`config.mk`:
```
export PLATFORM = asap7
export DESIGN_NAME = waveform_pixel_src_flat
export DESIGN_NICKNAME = d
export VERILOG_FILES = /design/src/rtl/waveform_pixel_src_if.sv /design/src/rtl/waveform_pixel_src.sv /design/src/flat_wrapper.sv
export SDC_FILE = /design/constraint.sdc
export NUM_CORES = 1
export LEC_CHECK = 0
export BUFFER_PORTS_ARGS = -buffer_cell BUFx2_ASAP7_75t_R
export CAP_MARGIN = 10
export CORE_MARGIN = 1.5
export CORE_UTILIZATION = 38
export CORNER = WC
export CTS_CLUSTER_SIZE = 24
export DETAILED_ROUTE_END_ITERATION = 16
export PLACE_DENSITY = 0.55
export SLEW_MARGIN = 20
export SYNTH_ARGS = -nofsm -noshare
export SYNTH_HDL_FRONTEND = slang
export SYNTH_SLANG_ARGS = --single-unit
```
`constraint.sdc`:
```
# times in ps, capacitances in fF
create_clock -name clk -period 585 [get_ports clk]
set_clock_uncertainty 10 [all_clocks]
set_input_delay 117 -clock clk [delete_from_list [all_inputs] [get_ports clk]]
set_output_delay 117 -clock clk [all_outputs]
set_load 0.5 [all_outputs]
```
`src/rtl/waveform_pixel_src_if.sv`:
```
// waveform_pixel_src_if: RGB565 valid/ready pixel stream from the waveform source to the LCD sequencer.
interface waveform_pixel_src_if;
  logic [15:0] data;
  logic        valid;
  logic        ready;
  modport master (output data, output valid, input ready);
  modport slave  (input data, input valid, output ready);
endinterface

```
`src/rtl/waveform_pixel_src.sv`:
```
// waveform_pixel_src: raster-order RGB565 frame of a scrolling triangle-wave trace for the ST7735 sequencer.
// Define WAVEFORM_GRID_EN to overlay a 16-pixel grid behind the trace.
module waveform_pixel_src #(
  parameter int          WIDTH    = 80,
  parameter int          HEIGHT   = 160,
  parameter logic [15:0] FG_COLOR = 16'hFFFF,
  parameter logic [15:0] BG_COLOR = 16'h0000,
  parameter logic [7:0]  SCROLL   = 8'd4
) (
  input  logic                        clk,
  input  logic                        rst_n,
  input  logic                        start,
  input  logic [7:0]                  step,
  output logic                        busy,
  output logic                        frame_done,
  waveform_pixel_src_if.master        pix
);
  localparam logic [6:0] W7 = 7'(WIDTH);
  localparam logic [7:0] H8 = 8'(HEIGHT);
  typedef enum logic [1:0] {IDLE, LOAD_ROW, STREAM, DONE} state_t;
  state_t      state_q, state_d;
  logic [6:0]  col_q, col_d, trace_col_q, trace_col_d, tri_v, tc_new;
  logic [7:0]  row_q, row_d, row_phase_q, row_phase_d, frame_phase_q, frame_phase_d, step_q, step_d;
  logic [15:0] data_q, data_d;
  logic        valid_q, valid_d, busy_q, busy_d, done_q, done_d;
`ifdef WAVEFORM_GRID_EN
  localparam logic [15:0] GRID_COLOR = 16'h18E3;
  function automatic logic [15:0] pix_val(input logic [6:0] c, input logic [6:0] tc);
    return (c == tc) ? FG_COLOR : (c[3:0] == 4'd0 || row_q[3:0] == 4'd0) ? GRID_COLOR : BG_COLOR;
  endfunction
`else
  function automatic logic [15:0] pix_val(input logic [6:0] c, input logic [6:0] tc);
    return (c == tc) ? FG_COLOR : BG_COLOR;
  endfunction
`endif
  // Fold the phase into a 0..127 ramp, then scale to 0..WIDTH-1 with a 7x7 product.
  assign tri_v  = row_phase_q[7] ? ~row_phase_q[6:0] : row_phase_q[6:0];
  assign tc_new = 7'((14'(tri_v) * 14'(W7)) >> 7);
  always_comb begin
    state_d       = state_q;
    col_d         = col_q;
    row_d         = row_q;
    row_phase_d   = row_phase_q;
    frame_phase_d = frame_phase_q;
    trace_col_d   = trace_col_q;
    step_d        = step_q;
    data_d        = data_q;
    valid_d       = valid_q;
    busy_d        = busy_q;
    done_d        = 1'b0;
    case (state_q)
      IDLE: if (start) begin
        step_d      = step;
        row_phase_d = frame_phase_q;
        col_d       = 7'd0;
        row_d       = 8'd0;
        busy_d      = 1'b1;
        state_d     = LOAD_ROW;
      end
      LOAD_ROW: begin
        trace_col_d = tc_new;
        data_d      = pix_val(7'd0, tc_new);
        valid_d     = 1'b1;
        state_d     = STREAM;
      end
      STREAM: if (valid_q && pix.ready) begin
        if (col_q != W7 - 7'd1) begin
          col_d  = col_q + 7'd1;
          data_d = pix_val(col_q + 7'd1, trace_col_q);
        end else if (row_q != H8 - 8'd1) begin
          valid_d     = 1'b0;
          col_d       = 7'd0;
          row_d       = row_q + 8'd1;
          row_phase_d = row_phase_q + step_q;
          state_d     = LOAD_ROW;
        end else begin
          valid_d = 1'b0;
          busy_d  = 1'b0;
          done_d  = 1'b1;
          state_d = DONE;
        end
      end
      DONE: begin
        frame_phase_d = frame_phase_q + SCROLL;
        state_d       = IDLE;
      end
      default: state_d = IDLE;
    endcase
  end
  always_ff @(posedge clk or negedge rst_n) begin
    if (!rst_n) begin
      state_q       <= IDLE;
      col_q         <= '0;
      row_q         <= '0;
      row_phase_q   <= '0;
      frame_phase_q <= '0;
      trace_col_q   <= '0;
      step_q        <= '0;
      data_q        <= '0;
      valid_q       <= 1'b0;
      busy_q        <= 1'b0;
      done_q        <= 1'b0;
    end else begin
      state_q       <= state_d;
      col_q         <= col_d;
      row_q         <= row_d;
      row_phase_q   <= row_phase_d;
      frame_phase_q <= frame_phase_d;
      trace_col_q   <= trace_col_d;
      step_q        <= step_d;
      data_q        <= data_d;
      valid_q       <= valid_d;
      busy_q        <= busy_d;
      done_q        <= done_d;
    end
  end
  assign pix.data   = data_q;
  assign pix.valid  = valid_q;
  assign busy       = busy_q;
  assign frame_done = done_q;
endmodule

```
`src/flat_wrapper.sv`:
```
// flat-port wrapper written by rule: the top's interface ports become plain ports
module waveform_pixel_src_flat 
#(
  parameter int          WIDTH    = 80,
  parameter int          HEIGHT   = 160,
  parameter logic [15:0] FG_COLOR = 16'hFFFF,
  parameter logic [15:0] BG_COLOR = 16'h0000,
  parameter logic [7:0]  SCROLL   = 8'd4
)
  (clk, rst_n, start, step, busy, frame_done, pix_data, pix_valid, pix_ready);
  waveform_pixel_src_if pix_i ();
  input  logic clk;
  input  logic rst_n;
  input  logic start;
  input  logic [7:0] step;
  output logic busy;
  output logic frame_done;
  output wire logic [$bits(pix_i.data)-1:0] pix_data;
  output wire logic [$bits(pix_i.valid)-1:0] pix_valid;
  input wire logic [$bits(pix_i.ready)-1:0] pix_ready;
  assign pix_data = pix_i.data;
  assign pix_valid = pix_i.valid;
  assign pix_i.ready = pix_ready;
  waveform_pixel_src #(.WIDTH(WIDTH), .HEIGHT(HEIGHT), .FG_COLOR(FG_COLOR), .BG_COLOR(BG_COLOR), .SCROLL(SCROLL)) u_core (.clk(clk), .rst_n(rst_n), .start(start), .step(step), .busy(busy), .frame_done(frame_done), .pix(pix_i));
endmodule
```
* Word-level counts from Yosys, hierarchy flattened
Index checks and enable logic that the tools add are counted.
** Word-level totals
- Logic and storage cells :: 80
- RAM bits :: 0
- Bits in latches :: 0
- Bits of input ports :: 12
- Output and inout bits :: 19
- Flip-flop bits (word level) :: 67
- Memories :: 0
- Memory bits (read-only) :: 0
** Operators by class
- Shifts and indexed selects :: 0
- Magnitude comparators :: 0
- Multiply operators :: 1
- Mux-type cells :: 38
- Div/mod/pow operators :: 0
- $add $sub $neg :: 4
- Equality and inequality tests :: 13
- Reductions and logical operators :: 12
- Bitwise gates (word level) :: 1
** Operators with widths (number)
- $mux 16 :: 4
- $mux 8 :: 8
- $mux 7 :: 5
- $pmux 16 s2 :: 1
- $pmux 8 s2 :: 2
- $pmux 7 s2 :: 1
- $mul 7x3->10 const B :: 1
- $mux 1 :: 10
- $reduce_and 5->1 :: 2
- $reduce_and 3->1 :: 3
- $add 8x1->8 const B :: 1
- $add 8x3->8 const B :: 1
- $add 8x8->8 :: 1
- $mux 2 :: 4
- $ne 8x8->1 const B :: 1
- $pmux 2 s4 :: 1
- $add 7x1->7 const B :: 1
- $eq 7x7->1 :: 1
- $logic_not 7->1 :: 1
- $ne 7x7->1 const B :: 1
- $not 7->7 :: 1
- $ne 2x1->1 const B :: 3
- $ne 2x2->1 const B :: 3
- $eq 2x2->1 const B :: 2
- 8 further kinds :: 10

* Depth between registers and ports, before layout
Gate-level depths: netlist of run 1.
- Depth after elaboration :: 6
- Depth in mapped cells :: 13
- Gate-level depth less buffers :: 12

* Worst setup path before layout of run 1
Ideal clock, no wire load.
- Path kind :: reg2reg
- Start point :: register u_core.row_phase_q[0]
- End point :: register u_core.row_phase_q[7]
- Path buffers :: 1
- Arrival time :: 624.3 ps
- Library setup time :: 35.8 ps
- Data required time :: 539.2 ps
- Setup slack :: -85.1 ps
- Stages on the path, launching flop included :: 14
- Clock period less this slack :: 670.1 ps
- Cells stage by stage :: DFFASRHQNx1 > OR2x2 > BUFx2 > MAJx2 > MAJx2 > MAJx2 > MAJx2 > INVx1 > FAx1 > FAx1 > XNOR2x2 > XNOR2x2 > AND3x1 > AO221x1
** Between the ends
- Word-level cells in the longest chain between the ends :: 5
** RTL lines
- start: declaration :: line waveform_pixel_src.sv:23 : logic [7:0] row_q, row_d, row_phase_q, row_phase_d, frame_phase_q, frame_phase_d, step_q, step_d;
- start signal: assignment :: line waveform_pixel_src.sv:107 : row_phase_q <= row_phase_d;
- $add 8x8->8 :: line waveform_pixel_src.sv:74 : row_phase_d = row_phase_q + step_q;
- $mux 8 :: line waveform_pixel_src.sv:70 : end else if (row_q != H8 - 8'd1) begin
- $mux 8 :: line waveform_pixel_src.sv:67 : if (col_q != W7 - 7'd1) begin
- $mux 8 :: line waveform_pixel_src.sv:66 : STREAM: if (valid_q && pix.ready) begin
- $pmux 8 s2 :: line waveform_pixel_src.sv:51 : case (state_q)
Every way passes these cells. The select of a mux whose other input is x is not followed.
A chain may end at the register's enable or synchronous reset.

* Worst setup path in the final report of run 1
- Start point :: register u_core.step_q[0]
- End point :: register u_core.row_phase_q[7]
** Between the ends
- Word-level cells in the longest chain between the ends :: 5
** RTL lines
- start: declaration :: line waveform_pixel_src.sv:23
- start signal: assignment :: line waveform_pixel_src.sv:110 : step_q <= step_d;
- $add 8x8->8 :: line waveform_pixel_src.sv:74
- $mux 8 :: line waveform_pixel_src.sv:70
- $mux 8 :: line waveform_pixel_src.sv:67
- $mux 8 :: line waveform_pixel_src.sv:66
- $pmux 8 s2 :: line waveform_pixel_src.sv:51
Every way passes these cells. The select of a mux whose other input is x is not followed.

==> flow_summary.ini, run 1 <==
[detailed_routing]
m3WireLength_um = 487
m2Wirelength_um = 400
ant_nets = 0
dr_total_vias = 3468
dr.first_iter.drc_count = 101
wl_per_cell_um = 1.78
drt_pre_antenna_iters = 3
wl_m4_um = 61
wirelength_um = 967
highest_layer = M6
via_per_inst = 6.39
drc = 0

[logic_synthesis]
async_flop_share_pct = 100
seq_area_frac_synth_pct = 38.0
synthFlopType = DFFASRHQNx1
ys_ff_latch = 50
synth_top_cell_by_area = DFFASRHQNx1
netlist_area_um2 = 49.9
synth_top_area_share_pct = 38.0
yosys_warnings = 1
synth.most_common_cell = DFFASRHQNx1
synth_area_per_cell_um2 = 0.136
synth_area_leaders = DFFASRHQNx1 38%, XNOR2x2 7.1%, AO21x1 6.0%, OR3x1 4.6%, BUFx2 4.2%
ys_top_cells_by_count = 50 x DFFASRHQNx1, 40 x INVx1, 34 x AO21x1
synth_cell_types = 39
syn_inst = 368

[timing]
post-route-period-util_pct = 104
setup_ws_ps = -24.7
fmax_mhz = 1640
final_max_slew_viol_count = 0
worst_pin_slew_ps = 143
hold_violations = 0
period_minus_slack_ps = 610
rsz0062_at_grt = true
slew_headroom_pct = 55.4
finalSetupViolCount = 2

[pwr]
cellLeakagePower_nw = 573
power.density_nw_per_um2 = 8880
power_mw = 0.514
vdd_drop_max_mv = 2.14

[placed_design]
port_buffers = 30
hpwl_um = 736
gp_congestion = 0.532

[cells_and_area]
drive_gt1_share_pct = 34.4
syn2layout_area_growth_pct = 15.9
antenna_cells = 0
final-seq-area_um2 = 19.0
fin_nets = 476
n_fill_cell = 675
final_core_util_pct = 44.6
multi_input_area_um2 = 26.4

[run_status]
status = complete, but fails checks
violations = setup timing

[clock_network]
cts_tree = built
cts_made_buffers = 5
cts-root-buf = BUFx4
clock_latency_ps = 87
clockBufferDepth = 2
clock-sinks = 50
htree_levels = 2
path_clk_slew_ps = 44

[critical_path]
path_cells = OR2x2, MAJx2, MAJx2, MAJx2, MAJx2, INVx2, FAx1, FAx1, XNOR2x2, XNOR2x2, AND3x1, AO221x1
crit_buf_inv = 1
cp_common_cell = MAJx2
cp_data_arrival_time_ps = 666
cp_data_required_time_ps = 641
slowest_delay_ps = 99
worstSetupEndpointType = flip-flop
cpLargestDelayFamily = adder cells
worstPathMaxFanout = 2
crit_type = reg -> reg
crit_slowest_cell = DFFASRHQNx1
reg2reg_slack_ps = -25
cp-start-kind = flip-flop

[global_route]
grt_pass1_wl_um = 1540
grt_max_degree = 34
grt_pass1_vias = 3117
grt_overflow = 0
grt_usage_pct = 5.69

[floorplanning]
initial_core_util_pct = 38.5
rows = 42
core_area_um2 = 130
die_area_um2 = 209
io_pins = 31
dieWidth_um = 14.5
fp.dieH_um = 14.5

[min_path]
hold_class = in -> async

[flow_run]
maxCapViolations = 0
==> flip-flops by register name (all words and copies together) (netlist names) <==
register	cells
u_core.state_q	2
u_core.step_q	8
u_core.frame_phase_q	6
u_core.trace_col_q	7
u_core.pix.valid	1
u_core.row_phase_q	8
u_core.pix.data	1
u_core.busy	1
u_core.frame_done	1
u_core.col_q	7
u_core.row_q	8
==> final timing paths <==
| kind | from | cells past startpoint | end |
|---|---|---|---|
| worst max-delay path | u_core.step_q[0] | 12 | u_core.row_phase_q[7] |
| worst max register to register | u_core.step_q[0] | 12 | u_core.row_phase_q[7] |
| max in group asynchronous | rst_n | 3 | u_core.step_q[2] |
| worst min-delay path | rst_n | 1 | u_core.col_q[4] |
| min in group clk | step[2] | 2 | u_core.step_q[2] |
| worst min register to register | u_core.pix.valid | 1 | u_core.pix.valid |
==> worst reg2reg max path: stages (launching register included) <==
cell	delay, ps
DFFASRHQNx1	99
OR2x2	44
MAJx2	41
MAJx2	46
MAJx2	40
MAJx2	41
INVx2	14
FAx1	32
FAx1	50
XNOR2x2	65
XNOR2x2	43
AND3x1	35
AO221x1	30
==> cell families after synthesis <==
family,after synthesis,synth area share (%)
flops,50,38.0
compound gates,85,18.5
other cells,1,0.0876
simple gates,119,21.8
fa+ha+maj,9,3.10
buf+inv,75,9.14
xor+xnor,29,9.32
==> routing by layer <==
layer / GRT usage [%] / up-vias
M7: 0 / -
M4: 1.62 / 15
M3: 11.6 / 135
M6: 0 / 0
M2: 13.0 / 1965
M5: 1.50 / 2
M1: - / 1351
==> per-stage QoR <==
step / area [um2] / setup TNS (ps) / instances / setup slack (ps) / hold WS [ps]
2_1_floorplan: 52.2 / -75.7 / 417 / -75.7 / 73.4
5_1_grt: 57.9 / -80.4 / 543 / -41.7 / 10.1
6_report: 57.9 / -26.6 / 543 / -24.7 / 14.9
3_3_place_gp: 56.4 / -26.7 / 529 / -26.7 / 78.1
3_5_place_dp: 56.4 / -31.9 / 529 / -31.9 / 79.1
4_1_cts: 57.4 / -30.2 / 540 / -23.4 / 39.3
==> repair_timing <==
item | in CTS | in global routing
hold buffers | 0 | 0
cloned | 0 | 0
gates resized for setup | 2 | 1
setup buffers | 4 | 1
endpoints found under the setup margin | 3 | 3
pin swaps | 12 | 2
==> cell usage in the layout (no fill, tap or decap), types with 3 or more instances in the layout <==
cell type and n:
BUFx4 5, AO221x1 3, AND4x1 5, FAx1 5, OA21x2 10, AO32x1 7
MAJx2 4, TIEHIx1 50, BUFx2 65, DFFASRHQNx1 50, AO21x1 34, XOR2x2 7
AOI21x1 5, INVx1 38, AND2x2 15, AND3x1 21, OA211x2 6, XNOR2x2 22
OAI21x1 12, OR2x2 6, OR4x1 4, NOR2x1 15, OR3x1 26, AOI22x1 3
NAND2x1 17
==> where the power goes <==
group          switching, mW  internal, mW  leakage [nW]
clock network         0.0264        0.0136          11.1
logic                  0.159         0.179           450
registers             0.0254         0.110           111
==> cell type report <==
type                       instances  share of cell area (%)
multi-input combinational        242                    45.7
tap                               84                    4.23
sequential                        50                    32.8
inverter                          40                    3.07
tie                               50                    3.78
timing repair buffer              70                    9.30
clock inverter                     2                   0.302
clock buffer                       5                   0.882
(Power assumes the default switching activity.)
==> run 2: changes to the inputs <==
--- a/config.mk
+++ b/config.mk
@@ -12,7 +12,7 @@
 export CORNER = WC
 export CTS_CLUSTER_SIZE = 24
 export DETAILED_ROUTE_END_ITERATION = 16
-export PLACE_DENSITY = 0.55
+export PLACE_DENSITY = 0.53
 export SLEW_MARGIN = 20
 export SYNTH_ARGS = -nofsm -noshare
 export SYNTH_HDL_FRONTEND = slang
==> constraint.sdc (replaced) <==
# times in ps, capacitances in fF
create_clock -name clk -period 730 [get_ports clk]
set_clock_uncertainty 10 [all_clocks]
set_input_delay 146 -clock clk [delete_from_list [all_inputs] [get_ports clk]]
set_output_delay 146 -clock clk [all_outputs]
set_load 0.5 [all_outputs]
==> run 2 against run 1 <==
  * The flow now finishes without violations
  * Setup slack better by 91 ps
  * Die area unchanged
  * Cell count down 5.9%
  * Sequential share of layout area up 1.5 points
  * Fmax down 8.1%
  * Core utilization down 1.9 points
  * Clock power down 1%
  * Flip-flop and latch count unchanged
  * Register-to-register slack better by 91 ps
  * Non-clock buffer count down 33
  * Via count down 3.5%
  * Critical path type unchanged
==> flow_summary.ini, run 2 (synthesis results as in run 1) <==
[run_status]
status = finished, final reports clean

[cells_and_area]
antenna_cells = 0
reg.largest.list = u_core.row_phase_q: 8 flops, u_core.row_q: 8 flops, u_core.step_q: 8 flops
drive_gt1_share_pct = 29.0
layout_common_cells = 50 x DFFASRHQNx1, 50 x TIEHIx1, 40 x INVx1
syn2layout_area_growth_pct = 10.9
fin_nets = 443

[placed_design]
hpwl_um = 725
place_ws_ps = 66.6
gp_congestion = 0.540
port_buffers = 30

[timing]
finalSetupViolCount = 0
period_minus_slack_ps = 664
fmax_mhz = 1510
setup_ws_ps = 66.4
hold_violations = 0
post-route-period-util_pct = 90.9
final_max_slew_viol_count = 0
worst_pin_slew_ps = 177
tns_ps = 0
rsz0062_at_grt = false
slew_headroom_pct = 44.6

[global_route]
grt_pass1_vias = 3063
grt_util_m4_pct = 1.56
grt_overflow = 0
grt_pass1_wl_um = 1520
grt_max_degree = 27
grt.m2_usage_pct = 12.6
grt_usage_pct = 5.59
busiest_layer = M2
grtUsagem3_pct = 11.7

[pwr]
power.density_nw_per_um2 = 7170
vdd_drop_max_mv = 1.62
cellLeakagePower_nw = 530

[clock_network]
clock_latency_ps = 86
cts_tree = built
cts-root-buf = BUFx4
cts_made_buffers = 5
htree_levels = 2
ctsHoldBuffers = 0
path_clk_slew_ps = 44
cts-resized-gates = 0
clock-sinks = 50
cts_setup_buffers = 0
clockBufferDepth = 2

[detailed_routing]
dr_total_vias = 3345
wirelength_um = 955
drc = 0
dr.first_iter.drc_count = 106
drt_pre_antenna_iters = 4
ant_nets = 0
via_per_inst = 6.55
wl_per_cell_um = 1.87

[floorplanning]
initial_core_util_pct = 38.5
fp.dieH_um = 14.5
dieWidth_um = 14.5
rows = 42
core_area_um2 = 130
die_area_um2 = 209
io_pins = 31

[critical_path]
worstSetupEndpointType = flip-flop
cp-start-kind = flip-flop
cp_data_required_time_ps = 785
cp_data_arrival_time_ps = 718
reg2reg_slack_ps = 66
worstPathMaxFanout = 4
crit_type = reg -> reg

[flow_run]
maxCapViolations = 0

[min_path]
hold_class = in -> async
==> run 2: cell count changes in the layout (fill, tap and decap cells not counted), sizes merged <==
cell / previous run / this run
BUF: 75 / 44
INV: 42 / 41
==> run 2: stage by stage <==
| stage | utilization, % | hold WS [ps] | cells | cell area (um2) | total power [mW] |
|---|---|---|---|---|---|
| final | 42.7 | 72.8 | 511 | 55.4 | 0.397 |
| after global routing | 42.7 | 67.2 | 511 | 55.4 | 0.416 |
| after CTS | 42.7 | 71.2 | 511 | 55.4 | 0.400 |
| after detailed placement | 41.9 | 80.3 | 503 | 54.4 | 0.361 |
| after global placement | 41.9 | 79.2 | 503 | 54.4 | 0.360 |
| after floorplan | - | 73.4 | 417 | 52.1 | 0.340 |
==> run 2: worst max-delay path, stage by stage (launching register included) <==
cell         delay [ps]
DFFASRHQNx1         119
OR2x2                55
MAJx2                45
MAJx2                48
MAJx2                45
MAJx2                42
INVx1                20
FAx1                 34
FAx1                 50
XNOR2x2              68
XNOR2x2              43
AND3x1               35
AO221x1              29
==> run 2: where the power goes <==
part / internal, mW / switching, mW
clock: 0.0184 / 0.0211
sequential: 0.0882 / 0.0323
combinational: 0.127 / 0.109
total: 0.233 / 0.163
==> run 2: worst paths after layout <==
path                                  startpoint               endpoint  cells after the start
hold / removal                             rst_n        u_core.col_q[6]                      1
max in group asynchronous                  rst_n  u_core.trace_col_q[0]                      2
setup reg to reg                u_core.step_q[0]  u_core.row_phase_q[7]                     12
hold reg to reg            u_core.trace_col_q[1]  u_core.trace_col_q[1]                      1
setup / recovery                u_core.step_q[0]  u_core.row_phase_q[7]                     12
min in group clk                         step[1]       u_core.step_q[1]                      2
==> run 2: final cells by class <==
class	instances	area, um2
Tap cell	84	2.45
Fill cell	671	74.4
Tie cell	50	2.19
Timing Repair Buffer	37	2.70
Clock buffer	7	0.889
Multi-Input combinational cell	242	26.4
Sequential cell	50	19.0
Clock inverter	1	0.0875
Inverter	40	1.75
==> run 2: layer usage <==
metal	wire, um	vias to the layer above	share of wire (%)
M1	-	1286	-
M4	67	13	7.0
M6	0	0	0
M7	0	-	0
M5	13	0	1.4
M2	388	1898	41
M3	486	148	51
